### src/rtl/branch_resolve_unit_pkg.sv
// rtl/branch_resolve_unit_pkg.sv - shared types and constants for the branch resolve unit
//
// Contents:
//   XLEN_DEF    default datapath/PC width
//   bru_state_e FSM encoding (IDLE, REDIRECT, SQUASH)
//   br_type_e   resolved branch kind after priority selection
//   br_type_sel priority encoder, jr > jmp > br
package branch_resolve_unit_pkg;

    localparam int XLEN_DEF = 32;

    typedef enum logic [1:0] {
        IDLE     = 2'd0,
        REDIRECT = 2'd1,
        SQUASH   = 2'd2
    } bru_state_e;

    typedef enum logic [1:0] {
        BR_NONE = 2'd0,
        BR_COND = 2'd1,
        BR_JMP  = 2'd2,
        BR_JR   = 2'd3
    } br_type_e;

    function automatic br_type_e br_type_sel(input logic is_br, input logic is_jmp,
                                             input logic is_jr);
        br_type_e t;
        if (is_jr) begin
            t = BR_JR;
        end else if (is_jmp) begin
            t = BR_JMP;
        end else if (is_br) begin
            t = BR_COND;
        end else begin
            t = BR_NONE;
        end
        return t;
    endfunction

endpackage

### src/rtl/bru_target_calc.sv
// rtl/bru_target_calc.sv - combinational redirect target and jr alignment check
//
// Ports:
//   br_type   resolved branch kind (priority already applied)
//   ex_pc     PC of the EX instruction
//   ex_offset signed word offset for PC-relative branches and jumps
//   ex_rs_val register value used as the jr target
//   target    redirect address
//   misalign  jr target had nonzero low bits (target is still forced aligned)
module bru_target_calc
    import branch_resolve_unit_pkg::*;
#(
    parameter int XLEN = XLEN_DEF
) (
    input  br_type_e          br_type,
    input  logic [XLEN-1:0]   ex_pc,
    input  logic [XLEN-1:0]   ex_offset,
    input  logic [XLEN-1:0]   ex_rs_val,
    output logic [XLEN-1:0]   target,
    output logic              misalign
);

    always_comb begin
        target   = '0;
        misalign = 1'b0;
        if (br_type == BR_JR) begin
            target   = {ex_rs_val[XLEN-1:2], 2'b00};
            misalign = |ex_rs_val[1:0];
        end else begin
            // Word offset scaled to bytes; overflow wraps modulo 2^XLEN by design.
            target = ex_pc + (ex_offset << 2);
        end
    end

endmodule

### src/rtl/branch_resolve_unit.sv
// rtl/branch_resolve_unit.sv - resolves taken branches, issues fetch redirect and squash
//
// Optional feature macro: BRU_PERF_CNT_EN (adds br_total / br_taken counters)
//
// Ports:
//   clk, rst              clock (rising edge), synchronous active-high reset
//   ex_valid              EX slot holds a real instruction
//   ex_is_br/jmp/jr       branch kind flags (priority jr > jmp > br)
//   cond_y                condition-unit result for conditional branches
//   ex_pc/ex_offset       PC-relative target operands
//   ex_rs_val             jump-register target
//   stall                 global pipeline stall
//   redirect_valid/pc     registered fetch redirect
//   flush_if_id/id_ex     squash of the wrong-path pipeline registers
//   misalign              sticky flag: a jr target had nonzero low bits
//   br_total/br_taken     conditional-branch counters (BRU_PERF_CNT_EN only)
module branch_resolve_unit
    import branch_resolve_unit_pkg::*;
#(
    parameter int XLEN          = XLEN_DEF,
    parameter int SQUASH_CYCLES = 2
) (
    input  logic              clk,
    input  logic              rst,
    input  logic              ex_valid,
    input  logic              ex_is_br,
    input  logic              ex_is_jmp,
    input  logic              ex_is_jr,
    input  logic              cond_y,
    input  logic [XLEN-1:0]   ex_pc,
    input  logic [XLEN-1:0]   ex_offset,
    input  logic [XLEN-1:0]   ex_rs_val,
    input  logic              stall,
    output logic              redirect_valid,
    output logic [XLEN-1:0]   redirect_pc,
    output logic              flush_if_id,
    output logic              flush_id_ex,
`ifdef BRU_PERF_CNT_EN
    output logic              misalign,
    output logic [31:0]       br_total,
    output logic [31:0]       br_taken
`else
    output logic              misalign
`endif
);

    // The issue edge itself counts as the first flush cycle.
    localparam logic [2:0] SQ_INIT = 3'(SQUASH_CYCLES - 1);

    bru_state_e        state_q, state_d;
    logic [2:0]        count_q, count_d;
    logic              redirect_valid_q, redirect_valid_d;
    logic [XLEN-1:0]   redirect_pc_q, redirect_pc_d;
    logic              flush_q, flush_d;
    logic              misalign_q, misalign_d;

    br_type_e          br_type;
    logic              taken;
    logic [XLEN-1:0]   tgt;
    logic              tgt_misalign;

    assign br_type = br_type_sel(ex_is_br, ex_is_jmp, ex_is_jr);
    assign taken   = ex_valid & (ex_is_jr | ex_is_jmp | (ex_is_br & cond_y));

    bru_target_calc #(.XLEN(XLEN)) u_target_calc (
        .br_type   (br_type),
        .ex_pc     (ex_pc),
        .ex_offset (ex_offset),
        .ex_rs_val (ex_rs_val),
        .target    (tgt),
        .misalign  (tgt_misalign)
    );

    always_comb begin
        state_d          = state_q;
        count_d          = count_q;
        redirect_valid_d = redirect_valid_q;
        redirect_pc_d    = redirect_pc_q;
        flush_d          = flush_q;
        misalign_d       = misalign_q;
        case (state_q)
            IDLE: begin
                // A stalled taken branch simply waits and is re-evaluated next cycle.
                if (taken && !stall) begin
                    state_d          = REDIRECT;
                    redirect_valid_d = 1'b1;
                    redirect_pc_d    = tgt;
                    flush_d          = 1'b1;
                    count_d          = SQ_INIT;
                    if (tgt_misalign) begin
                        misalign_d = 1'b1;
                    end
                end
            end
            REDIRECT: begin
                // The acceptance cycle is also an unstalled flush cycle, so it consumes a count.
                if (!stall) begin
                    redirect_valid_d = 1'b0;
                    if (count_q == 3'd0) begin
                        flush_d = 1'b0;
                        state_d = IDLE;
                    end else begin
                        count_d = count_q - 3'd1;
                        state_d = SQUASH;
                    end
                end
            end
            SQUASH: begin
                if (!stall) begin
                    if (count_q == 3'd0) begin
                        flush_d = 1'b0;
                        state_d = IDLE;
                    end else begin
                        count_d = count_q - 3'd1;
                    end
                end
            end
            default: begin
                state_d          = IDLE;
                redirect_valid_d = 1'b0;
                flush_d          = 1'b0;
                count_d          = 3'd0;
            end
        endcase
    end

    always_ff @(posedge clk) begin
        if (rst) begin
            state_q          <= IDLE;
            count_q          <= 3'd0;
            redirect_valid_q <= 1'b0;
            redirect_pc_q    <= '0;
            flush_q          <= 1'b0;
            misalign_q       <= 1'b0;
        end else begin
            state_q          <= state_d;
            count_q          <= count_d;
            redirect_valid_q <= redirect_valid_d;
            redirect_pc_q    <= redirect_pc_d;
            flush_q          <= flush_d;
            misalign_q       <= misalign_d;
        end
    end

    assign redirect_valid = redirect_valid_q;
    assign redirect_pc    = redirect_pc_q;
    assign flush_if_id    = flush_q;
    assign flush_id_ex    = flush_q;
    assign misalign       = misalign_q;

`ifdef BRU_PERF_CNT_EN
    logic [31:0] br_total_q, br_total_d;
    logic [31:0] br_taken_q, br_taken_d;
    logic        br_count_en;

    // Only branches seen while the unit is idle are on the correct path.
    assign br_count_en = (state_q == IDLE) && ex_valid && ex_is_br && !stall;

    always_comb begin
        br_total_d = br_total_q;
        br_taken_d = br_taken_q;
        if (br_count_en && (br_total_q != 32'hFFFF_FFFF)) begin
            br_total_d = br_total_q + 32'd1;
        end
        if (br_count_en && cond_y && (br_taken_q != 32'hFFFF_FFFF)) begin
            br_taken_d = br_taken_q + 32'd1;
        end
    end

    always_ff @(posedge clk) begin
        if (rst) begin
            br_total_q <= 32'd0;
            br_taken_q <= 32'd0;
        end else begin
            br_total_q <= br_total_d;
            br_taken_q <= br_taken_d;
        end
    end

    assign br_total = br_total_q;
    assign br_taken = br_taken_q;
`endif

endmodule

### config.mk
export PLATFORM = ihp-sg13g2
export DESIGN_NAME = branch_resolve_unit
export DESIGN_NICKNAME = d
export VERILOG_FILES = /design/src/rtl/branch_resolve_unit_pkg.sv /design/src/rtl/bru_target_calc.sv /design/src/rtl/branch_resolve_unit.sv
export SDC_FILE = /design/constraint.sdc
export NUM_CORES = 1
export LEC_CHECK = 0
export ABC_AREA = 0
export BUFFER_PORTS_ARGS = -buffer_cell sg13g2_buf_2
export CAP_MARGIN = 5
export CORE_UTILIZATION = 58
export CTS_CLUSTER_DIAMETER = 200
export DETAILED_ROUTE_END_ITERATION = 8
export GPL_TIMING_DRIVEN = 0
export PLACE_DENSITY = 0.91
export SLEW_MARGIN = 40
export SYNTH_ARGS = -nofsm -noshare
export SYNTH_HDL_FRONTEND = slang
export SYNTH_SLANG_ARGS = --single-unit
### constraint.sdc
create_clock -name clk -period 5.35 [get_ports clk]
set_input_delay 0.8025 -clock clk [delete_from_list [all_inputs] [get_ports clk]]
set_output_delay 0.8025 -clock clk [all_outputs]
set_load 0.01 [all_outputs]
Word-level counts from Yosys, hierarchy flattened
Index checks and enable logic that the tools add are counted.
Widths: inputs -> output; s select.
{"block": "op_classes", "multipliers": 0, "shift": 0, "n_eq_ne": 10, "n_lt_le_gt_ge": 0, "n_div": 0, "n_bitwise": 5, "n_reduce_logical": 12, "muxes": 21, "addsub": 2}
{"op": "$add 32x32->32", "n": 1}
{"op": "$mux 32", "n": 1}
{"op": "$mux 2", "n": 7}
{"op": "$ne 2x2->1 const B", "n": 6}
{"op": "$reduce_and 3->1", "n": 4}
{"op": "$mux 3", "n": 3}
{"op": "$mux 1", "n": 6}
{"op": "$pmux 2 s3", "n": 1}
{"op": "$pmux 3 s2", "n": 1}
{"op": "$eq 2x2->1 const B", "n": 2}
{"op": "$reduce_and 4->1", "n": 1}
{"op": "$reduce_or 2->1", "n": 2}
{"op": "$logic_not 3->1", "n": 1}
{"op": "$pmux 1 s3", "n": 1}
{"op": "$sub 3x1->3 const B", "n": 1}
{"op": "$and 1x1->1", "n": 2}
{"op": "$eq 2x1->1 const B", "n": 1}
{"op": "$logic_not 2->1", "n": 1}
{"op": "$ne 2x1->1 const B", "n": 1}
{"op": "$or 1x1->1", "n": 2}
{"op": "$pmux 1 s2", "n": 1}
{"op": "$reduce_and 2->1", "n": 1}
{"op": "$logic_and 1x1->1", "n": 1}
{"op": "$logic_not 1->1", "n": 1}
{"op": "$not 1->1", "n": 1}
{"block": "totals", "out_inout_bits": 36, "input_bits": 104, "latch_bits": 0, "rom_bits": 0, "wordCells": 56, "n_memories": 0, "ramBits": 0, "register_bits": 40}

Longest topological paths before layout
Gate-level depths: netlist of the first run.
{"block": "depth", "word_depth": 6, "mapped_depth": 13, "ltp_nobuf": 11}

Hierarchy
From an unflattened synthesis of the first run, not the netlist that was laid out.
{"block": "unflattened", "hier_cells": 506, "area_unflattened_um2": 6689.5}
{"mod": "branch_resolve_unit", "area_each_um2": 3601.6, "cells_each": 205, "n_inst": 1, "seq_area_each_um2": 1959.6}
{"mod": "bru_target_calc", "area_each_um2": 3087.9, "cells_each": 301, "n_inst": 1, "seq_area_each_um2": 0.0}

Least setup slack after synthesis of the first run
No wires, ideal clock.
{"block": "synth_path", "kind": "in2reg", "start": "input port ex_pc[14]", "end": "register redirect_pc_q[22] (netlist: redirect_pc[22])", "path_buffers": 1, "required_ns": 5.223, "setup_ns": 0.127, "path_slack_ns": 3.117, "path_stages": 12, "t_arrival_ns": 2.105, "cell_sequence": "buf_16 -> a221oi_1 -> a21oi_1 -> a21o_1 -> o21ai_1 -> nand4_1 -> nand2_2 -> nand3_1 -> a21oi_2 -> or4_1 -> nand4_1 -> o21ai_1"}
{"block": "synth_via", "elab_chain_len": 2}
{"element": "from (decl)", "line_no": "branch_resolve_unit.sv:30", "rtl": "input logic [XLEN-1:0] ex_pc,"}
{"element": "$add 32x32->32", "line_no": "bru_target_calc.sv:31", "rtl": "target = ex_pc + (ex_offset << 2);"}
{"element": "$mux 32", "line_no": "bru_target_calc.sv:26", "rtl": "if (br_type == BR_JR) begin"}
{"element": "to (signal assigned)", "line_no": "branch_resolve_unit.sv:139", "rtl": "redirect_pc_q <= redirect_pc_d;"}
{"element": "to (decl)", "line_no": "branch_resolve_unit.sv:53", "rtl": "logic [XLEN-1:0] redirect_pc_q, redirect_pc_d;"}
No other way between the ends.
A chain may end at the register's enable or synchronous reset.

Worst setup path in the final report of the first run
{"block": "layout_path", "start": "input port ex_offset[20]", "end": "register redirect_pc_q[30] (netlist: redirect_pc[30])"}
{"block": "layout_via", "elab_chain_len": 2}
{"element": "from (decl)", "line_no": "branch_resolve_unit.sv:31", "rtl": "input logic [XLEN-1:0] ex_offset,"}
{"element": "$add 32x32->32", "line_no": "bru_target_calc.sv:31"}
{"element": "$mux 32", "line_no": "bru_target_calc.sv:26"}
No other way between the ends.

==> results.sh, run 1 <==
export IMPL_status="complete, no violations"
export IMPL_ir_drop_uv=1190
export IMPL_netlist_instances=545
export IMPL_postRouteWirelength_mm=18.3
export IMPL_grt_util_metal4_pct=1.66
export IMPL_grt_pass1_vias=4253
export IMPL_synth_cell_area_mm2=0.00698
export IMPL_use_metal2_pct=31.7
export IMPL_drive_gt1_share_pct=21.3
export IMPL_clock_sinks=40
export IMPL_drt_iter0_markers=333
export IMPL_gp_congestion=0.559
export IMPL_grt_pass1_wl_mm=28.3
export IMPL_drv_fanout=0
export IMPL_taps=0
export IMPL_drv_slew=0
export IMPL_fin_cells=732
export IMPL_powerDensity_mw_per_mm2=91.6
export IMPL_ys_types=38
export IMPL_metal3_usage_pct=15.9
export IMPL_die_h_um=145
export IMPL_dp_cells=723
export IMPL_ys_ff_latch=40
export IMPL_ant_nets=0
export IMPL_p_leak_nw=221
export IMPL_synth_top_area_cell="dfrbpq_1"
export IMPL_finalCriticalPeriod_ns=2.51
export IMPL_clkPwrFrac_pct=16.4
export IMPL_criticalPathCategory="in -> reg"
export IMPL_yosysSeqAreaShare_pct=28.1
export IMPL_place_hpwl_mm=15.5
export IMPL_maxSlewHeadroom_pct=86.8
export IMPL_remaining_drc_errors=0
export IMPL_cts_resized=0
export IMPL_hold_path_class="reg -> reg"
export IMPL_swShare_pct=25.4
export IMPL_clockBufferDepth=2
export IMPL_worst_slew_pin_slew_ns=0.330
export IMPL_yosys_top_cells_area="dfrbpq_1 28%, xnor2_1 9.4%, o21ai_1 8.6%"
export IMPL_yosys_warnings=1
export IMPL_max_freq_mhz=398
export IMPL_post_route_period_util_pct=47.0
export IMPL_seq_power_share_pct=55.0
export IMPL_finClkSkew_ns=0.00442
export IMPL_insertion_delay_ns=0.22
export IMPL_antenna_cells=0
export IMPL_die_w_um=145
export IMPL_synth_avg_cell_area_um2=12.8
export IMPL_drtPass1Iterations=4
export IMPL_globalRouteTotalUtil_pct=11.8
export IMPL_via_count=4463
export IMPL_numPortBuffers=118
export IMPL_critPathArrivalTime_ns=2.62
export IMPL_clk_pin_slew_worst_paths_ns=0.04
export IMPL_cts_root_buf="buf_4"
export IMPL_ios=140
export IMPL_start_util_pct=60.5
export IMPL_num_nets_final=838
export IMPL_cap_violations=0
export IMPL_row_count=28
export IMPL_synth_top_cell_area_share_pct=28.1
export IMPL_combPwrFrac_pct=28.6
export IMPL_ff2ff_setup_slack_ns=3.68
export IMPL_holdWs_ns=0.300
export IMPL_crit_fanout=8
export IMPL_grt_max_degree=9
export IMPL_hold_buffers=0
export IMPL_cts_inserted_buffers=9
export IMPL_dieArea_mm2=0.0209
export IMPL_grt_overflow=0
export IMPL_finalHoldViolCount=0
export IMPL_grt_busiest_layer="Metal2"
export IMPL_synth_top_flop_cell="dfrbpq_1"
export IMPL_setup_violations=0
export IMPL_required_ns=5.46
export IMPL_post_cts_repair_setup_buffers=0
export IMPL_cts_max_level=3
export IMPL_core_area_mm2=0.0115
export IMPL_wl_per_cell_um=25.0
export IMPL_rsz0062_at_grt="false"
export IMPL_vias_per_cell=6.10
export IMPL_switchingPower_mw=0.201
export IMPL_intPower_mw=0.588
export IMPL_cts_tree="done"
export IMPL_worstSetupStartpointType="input port"
export IMPL_grt_antenna_before_repair=0
export IMPL_cp_end_kind="flop"
export IMPL_syn_to_final_growth_pct=23.5
export IMPL_setup_tns_ns=0
## metal layers
metal	vias up	routed length, µm
Metal1	2251	-
Metal2	1989	9600
Metal3	223	7070
Metal4	0	1670
Metal5	-	0
## worst max-delay path, cell delays in order
cell and delay (ns):
buf_4 0.07, buf_1 0.17, o21ai_1 0.12, a221oi_1 0.27
o21ai_1 0.10, a21o_1 0.14, a221oi_1 0.17, o21ai_1 0.15
a21oi_1 0.13, o21ai_1 0.13, a21oi_1 0.11, xnor2_1 0.12
a21o_1 0.13
## synth_stat cells (2+ instances only)
library cell / instances
or3_1: 3
nor3_1: 29
a221oi_1: 11
nand2_2: 2
nor3_2: 2
buf_16: 2
nor4_2: 2
xnor2_1: 45
buf_8: 4
dfrbpq_1: 40
a21o_1: 10
nor2_1: 61
a21oi_1: 53
nor2b_1: 3
or2_1: 8
nand2_1: 55
or4_1: 2
nand2b_1: 4
mux2_1: 4
xor2_1: 13
nor4_1: 5
o21ai_1: 66
buf_4: 8
nand3b_1: 3
buf_1: 23
nand4_1: 11
inv_1: 23
a22oi_1: 6
nand3_1: 24
buf_2: 5
and3_1: 4
and2_1: 8
## final timing paths
| path | from | cells past startpoint | to |
|---|---|---|---|
| min reg2reg | redirect_pc[1] | 2 | redirect_pc[1] |
| max | ex_offset[20] | 13 | redirect_pc[30] |
| max reg2reg | state_q[1] | 9 | redirect_pc[1] |
| min | redirect_pc[1] | 2 | redirect_pc[1] |
## cells in the final DEF, fill, tap and decap left out, types with 3 or more instances in the layout
cell type / n
a21o_1: 10
a21oi_1: 53
a221oi_1: 11
a22oi_1: 6
and2_1: 8
and3_1: 4
buf_1: 44
buf_2: 123
buf_4: 17
buf_8: 4
dfrbpq_1: 40
inv_1: 23
mux2_1: 4
nand2_1: 55
nand2b_1: 4
nand3_1: 24
nand3b_1: 3
nand4_1: 11
nor2_1: 61
nor2b_1: 3
nor3_1: 29
nor4_1: 5
o21ai_1: 66
or2_1: 8
or3_1: 3
tiehi: 40
xnor2_1: 45
xor2_1: 13
## per-stage QoR
stage	power, mW	util (%)	worst slack, ns	cell area, µm²
floorplan	0.580	-	3.12	7260
global placement	0.647	72.2	2.75	8330
detailed placement	0.661	73.6	2.64	8480
CTS	0.788	74.7	2.87	8610
global route	0.826	74.7	2.72	8610
finish	0.790	74.7	2.84	8610
## power by group through the flow
stage	Combinational, mW	Clock, mW	Sequential [mW]
6_report	0.226	0.130	0.434
5_1_grt	0.249	0.143	0.435
4_1_cts	0.223	0.131	0.434
3_5_place_dp	0.222	0	0.439
3_3_place_gp	0.209	0	0.438
2_1_floorplan	0.139	0	0.441
## cells by family after synthesis
family / synth area share [%]
AND/OR/NAND/NOR: 28.8
AO/OA/AOI/OAI: 20.7
buffers and inverters: 9.15
XOR/XNOR: 12.1
flip-flops: 28.1
multiplexers: 1.04
other: 0.104
## area by class of cell
class | instances | area [µm²]
flip-flops and latches | 40 | 1960
repair buffers | 139 | 1220
tie cells | 40 | 290
plain buffers | 42 | 513
multi-input cells | 439 | 4370
clock buffers | 9 | 131
fillers | 608 | 2920
inverters | 23 | 125
## registers in the layout, indices dropped and copies added, names as in the netlist
register        count
count_q             3
misalign            1
flush_id_ex         1
redirect_valid      1
redirect_pc        32
state_q             2
Power figures use the tool's default switching activity.
==> inputs of run 2 (changes only) <==
- CORE_UTILIZATION: 58 -> 54
- PLACE_DENSITY: 0.91 -> 0.86
- clock period: 5.35 -> 2.5 ns (I/O delays scaled with it)
==> results.sh, run 2 (synthesized netlist as in run 1, its figures left out) <==
export IMPL_clock_sinks=40
export IMPL_gp_congestion=0.524
export IMPL_whs_path_depth=2
export IMPL_clockBufferDepth=2
export IMPL_start_util_pct=56.2
export IMPL_stdcell_area_mm2=0.00861
export IMPL_drtPass1Iterations=4
export IMPL_holdWs_ns=0.296
export IMPL_cts_resized=0
export IMPL_reg2reg_depth=9
export IMPL_row_count=29
export IMPL_switchingPower_mw=0.429
export IMPL_dieArea_mm2=0.0221
export IMPL_cpLargestDelayFamily="compound AO/OA/AOI/OAI gates"
export IMPL_core_area_mm2=0.0124
export IMPL_finalHoldViolCount=0
export IMPL_cp_end_kind="flop"
export IMPL_slowest_delay_ns=0.24
export IMPL_place_hpwl_mm=15.2
export IMPL_final_cell_mix="123 x buf_2, 66 x o21ai_1, 61 x nor2_1"
export IMPL_crit_buf_inv=2
export IMPL_clkPwrFrac_pct=16.5
export IMPL_worst_slew_pin_slew_ns=0.283
export IMPL_required_ns=2.61
export IMPL_ios=140
export IMPL_max_freq_mhz=499
export IMPL_n_fill_cell=675
export IMPL_cts_inserted_buffers=9
export IMPL_grt_pass1_vias=4255
export IMPL_critPathArrivalTime_ns=2.11
export IMPL_finalCriticalPeriod_ns=2.01
export IMPL_finClkSkew_ns=0.00581
export IMPL_largest_reg_flops=32
export IMPL_die_h_um=149
export IMPL_num_nets_final=838
export IMPL_postRouteWirelength_mm=18.0
export IMPL_wl_per_cell_um=24.5
export IMPL_swShare_pct=25.4
export IMPL_worstSetupStartpointType="input port"
export IMPL_via_count=4360
export IMPL_final_util_pct=69.4
export IMPL_hold_buffers=0
export IMPL_drive_gt1_share_pct=21.3
export IMPL_die_w_um=149
export IMPL_criticalPathCategory="in -> reg"
export IMPL_status="complete, no violations"
export IMPL_seq_power_share_pct=55.0
export IMPL_place_area_mm2=0.00848
export IMPL_post_cts_repair_setup_buffers=0
export IMPL_post_route_period_util_pct=80.2
export IMPL_crit_fanout=8
export IMPL_final_common_cell="buf_2"
export IMPL_setup_violations=0
export IMPL_hold_path_class="reg -> reg"
export IMPL_ir_drop_uv=3760
export IMPL_drv_slew=0
export IMPL_setup_tns_ns=0
export IMPL_grt_overflow=0
export IMPL_cts_root_buf="buf_4"
export IMPL_ant_nets=0
export IMPL_remaining_drc_errors=0
export IMPL_cts_max_level=3
export IMPL_grt_max_degree=9
export IMPL_grt_pass1_wl_mm=27.7
export IMPL_insertion_delay_ns=0.23
export IMPL_combPwrFrac_pct=28.5
export IMPL_rsz0062_at_grt="false"
export IMPL_vias_per_cell=5.96
export IMPL_powerDensity_mw_per_mm2=196
export IMPL_globalRouteTotalUtil_pct=11.0
export IMPL_cap_violations=0
export IMPL_antenna_cells=0
export IMPL_clk_pin_slew_worst_paths_ns=0.04
export IMPL_path_depth=13
export IMPL_intPower_mw=1.26
export IMPL_worst_path_max_delay_cell="a221oi_1"
export IMPL_taps=0
export IMPL_drv_fanout=0
export IMPL_syn_to_final_growth_pct=23.5
export IMPL_p_leak_nw=278
export IMPL_maxSlewHeadroom_pct=88.7
export IMPL_numPortBuffers=118
export IMPL_drt_iter0_markers=239
export IMPL_crit_chain="buf_4 > buf_1 > o21ai_1 > a221oi_1 > o21ai_1 > a21o_1 > a221oi_1 > o21ai_1 > a21oi_1 > o21ai_1 > a21oi_1 > xnor2_1 > a21o_1"
export IMPL_crit_top_cell="o21ai_1"
export IMPL_cts_tree="done"
export IMPL_grt_antenna_before_repair=0
[run 2: cell counts in the layout (fill, tap and decap cells not counted)]
No cell type changed its count.
[run 2: layout make-up]
| cell class | count | area, µm² | share of cell area [%] |
|---|---|---|---|
| Buffer | 42 | 513 | 5.96 |
| Clock buffer | 9 | 131 | 1.52 |
| Inverter | 23 | 125 | 1.45 |
| Multi-Input combinational cell | 439 | 4370 | 50.8 |
| Sequential cell | 40 | 1960 | 22.7 |
| Tie cell | 40 | 290 | 3.37 |
| Timing Repair Buffer | 139 | 1220 | 14.2 |
[run 2: routing by layer]
layer   vias up  GRT usage (%)  wire length [µm]
Metal5        -              0                 0
Metal1     2241              -                 -
Metal2     1943           29.1              9540
Metal4        0          0.605              1120
Metal3      176           15.8              7310
[run 2: worst paths after layout]
kind                  startpoint         endpoint  slack (ns)
setup / recovery   ex_offset[20]  redirect_pc[30]        0.49
hold / removal    redirect_pc[0]   redirect_pc[0]        0.30
setup reg to reg      state_q[1]   redirect_pc[1]        0.89
hold reg to reg   redirect_pc[0]   redirect_pc[0]        0.30
[run 2: through the flow]
stage / setup WS, ns / std cells / power, mW
global route: 0.339 / 732 / 1.77
global placement: 0.335 / 702 / 1.39
CTS: 0.514 / 732 / 1.69
finish: 0.494 / 732 / 1.69
detailed placement: 0.282 / 723 / 1.41
floorplan: 0.695 / 584 / 1.24
[run 2: worst register-to-register path: stages (launching register included)]
cell and delay, ns:
dfrbpq_1 0.17, buf_1 0.07, buf_1 0.14, nor2_1 0.19, and2_1 0.13, buf_1 0.19
buf_1 0.15, buf_1 0.23, nand3_1 0.13, a21oi_1 0.10
[run 2: power groups by stage]
stage	Combinational, mW	Sequential, mW	Clock, mW
2_1_floorplan	0.297	0.943	0
4_1_cts	0.477	0.929	0.282
5_1_grt	0.533	0.931	0.302
6_report	0.480	0.929	0.279
3_5_place_dp	0.475	0.939	0
3_3_place_gp	0.450	0.937	0
==> inputs of run 3 (changes only) <==
- CORE_UTILIZATION: 54 -> 49
- PLACE_DENSITY: 0.86 -> 0.82
- clock period: 2.5 -> 1.8 ns (I/O delays scaled with it)
==> results.sh, run 3 (synthesized netlist as in run 1, its figures left out) <==
export IMPL_drive_gt1_share_pct=23.0
export IMPL_power_mw=2.40
export IMPL_num_nets_final=867
export IMPL_syn_to_final_growth_pct=30.3
export IMPL_required_ns=1.91
export IMPL_holdWs_ns=0.240
export IMPL_critPathLaunch="ex_offset[12]"
export IMPL_clockBufferDepth=2
export IMPL_wl_metal2_mm=10.8
export IMPL_cts_tree="done"
export IMPL_wl_metal4_mm=1.02
export IMPL_drv_slew=0
export IMPL_fin_cells=761
export IMPL_via_count=4522
export IMPL_finalHoldViolCount=0
export IMPL_clk_pin_slew_worst_paths_ns=0.04
export IMPL_worst_slew_pin_slew_ns=0.286
export IMPL_max_freq_mhz=553
export IMPL_ir_drop_uv=5820
export IMPL_critPathArrivalTime_ns=1.92
export IMPL_grt_overflow=0
export IMPL_final_cell_mix="119 x buf_2, 66 x o21ai_1, 65 x buf_1"
export IMPL_final_util_pct=65.2
export IMPL_cts_max_level=3
export IMPL_start_util_pct=50.0
export IMPL_final_common_cell="buf_2"
export IMPL_status="finished, violations left"
export IMPL_metal3WireLength_mm=7.37
export IMPL_numPortBuffers=118
export IMPL_cp_end_kind="flop"
export IMPL_powerDensity_mw_per_mm2=264
export IMPL_crit_fanout=3
export IMPL_reg2reg_depth=10
export IMPL_p_leak_nw=353
export IMPL_gp_congestion=0.512
export IMPL_place_hpwl_mm=15.5
export IMPL_antenna_cells=0
export IMPL_wl_per_cell_um=25.2
export IMPL_globalRouteTotalUtil_pct=10.2
export IMPL_criticalPathCategory="in -> reg"
export IMPL_grt_pass1_wl_mm=28.2
export IMPL_violations="setup timing"
export IMPL_stdcell_area_mm2=0.00909
export IMPL_row_count=31
export IMPL_taps=0
export IMPL_ant_nets=0
export IMPL_drt_iter0_markers=298
export IMPL_maxSlewHeadroom_pct=88.6
export IMPL_cts_inserted_buffers=9
export IMPL_cp_endpoint="redirect_pc[30]"
export IMPL_cts_root_buf="buf_4"
export IMPL_dp_slack_ns=-0.347
export IMPL_n_fill_cell=773
export IMPL_worstSetupStartpointType="input port"
export IMPL_cap_violations=0
export IMPL_fin_ws_ns=-0.00750
export IMPL_clock_sinks=40
export IMPL_ff2ff_setup_slack_ns=0.21
export IMPL_finClkSkew_ns=0.00555
export IMPL_grt_max_degree=9
export IMPL_setup_tns_ns=-0.00750
export IMPL_setup_violations=1
export IMPL_drtPass1Iterations=5
export IMPL_r2r_end="redirect_pc[31]"
export IMPL_ios=140
export IMPL_finalCriticalPeriod_ns=1.81
export IMPL_rsz0062_at_grt="true"
export IMPL_dieArea_mm2=0.0238
export IMPL_die_h_um=154
export IMPL_core_area_mm2=0.0139
export IMPL_place_area_mm2=0.00848
export IMPL_drv_fanout=0
export IMPL_post_route_period_util_pct=100
export IMPL_grt_antenna_before_repair=0
export IMPL_postRouteWirelength_mm=19.2
export IMPL_r2r_start="state_q[1]"
export IMPL_dp_cells=723
export IMPL_insertion_delay_ns=0.22
export IMPL_vias_per_cell=5.94
export IMPL_hold_path_class="in -> reg"
export IMPL_remaining_drc_errors=0
export IMPL_die_w_um=154
export IMPL_grt_pass1_vias=4258
export IMPL_largest_reg_flops=32
## run 3: cell types whose count changed in the layout (fill, tap and decap cells not counted), sizes merged
cell,before,now
buf,190,219
## run 3: cell type report
type | instances | area (µm²) | area share [%]
Buffer | 42 | 535 | 5.89
Sequential cell | 40 | 1960 | 21.5
Inverter | 23 | 125 | 1.38
Clock buffer | 9 | 131 | 1.44
Tie cell | 40 | 290 | 3.19
Multi-Input combinational cell | 439 | 4430 | 48.7
Timing Repair Buffer | 168 | 1620 | 17.8
## run 3: per-layer routing
| metal | global-route usage, % | vias up | share of wire [%] |
|---|---|---|---|
| Metal5 | 0 | - | 0 |
| Metal4 | 0 | 0 | 5.3 |
| Metal2 | 28.4 | 2007 | 56 |
| Metal3 | 14.2 | 206 | 38 |
| Metal1 | - | 2309 | - |
## run 3: repair_timing
| item | 4_1_cts | 5_1_grt |
|---|---|---|
| setup endpoints to repair | 7 | 15 |
| endpoints found under the hold margin | 0 | 0 |
| gates resized for setup | 3 | 28 |
| hold buffers | 0 | 0 |
| pin swaps | 7 | 37 |
| setup buffers | 6 | 23 |
## run 3: how the worst min path moves through the flow
| stage | end | start | cells past startpoint |
|---|---|---|---|
| floorplan | count_q[2] | count_q[2] | 2 |
| global placement | redirect_pc[22] | redirect_pc[22] | 2 |
| detailed placement | redirect_pc[28] | redirect_pc[28] | 2 |
| CTS | redirect_pc[0] | ex_pc[0] | 3 |
| global route | redirect_pc[0] | ex_pc[0] | 3 |
| finish | redirect_pc[0] | ex_pc[0] | 3 |
## run 3: report_power, final
group          switching [mW]  internal [mW]  total, mW
Combinational           0.393          0.335      0.728
Sequential             0.0192           1.27       1.29
Clock                   0.204          0.183      0.387
Total                   0.616           1.79       2.40
## run 3: critical path, stage by stage
cell and delay [ns]:
buf_16 0.06, a221oi_1 0.17, a21oi_1 0.07, a21o_1 0.14, o21ai_1 0.14, nand3_1 0.15
o21ai_1 0.22, buf_2 0.14, nand3_1 0.09, o21ai_1 0.11, a21oi_2 0.11, xnor2_1 0.12
a21o_1 0.12
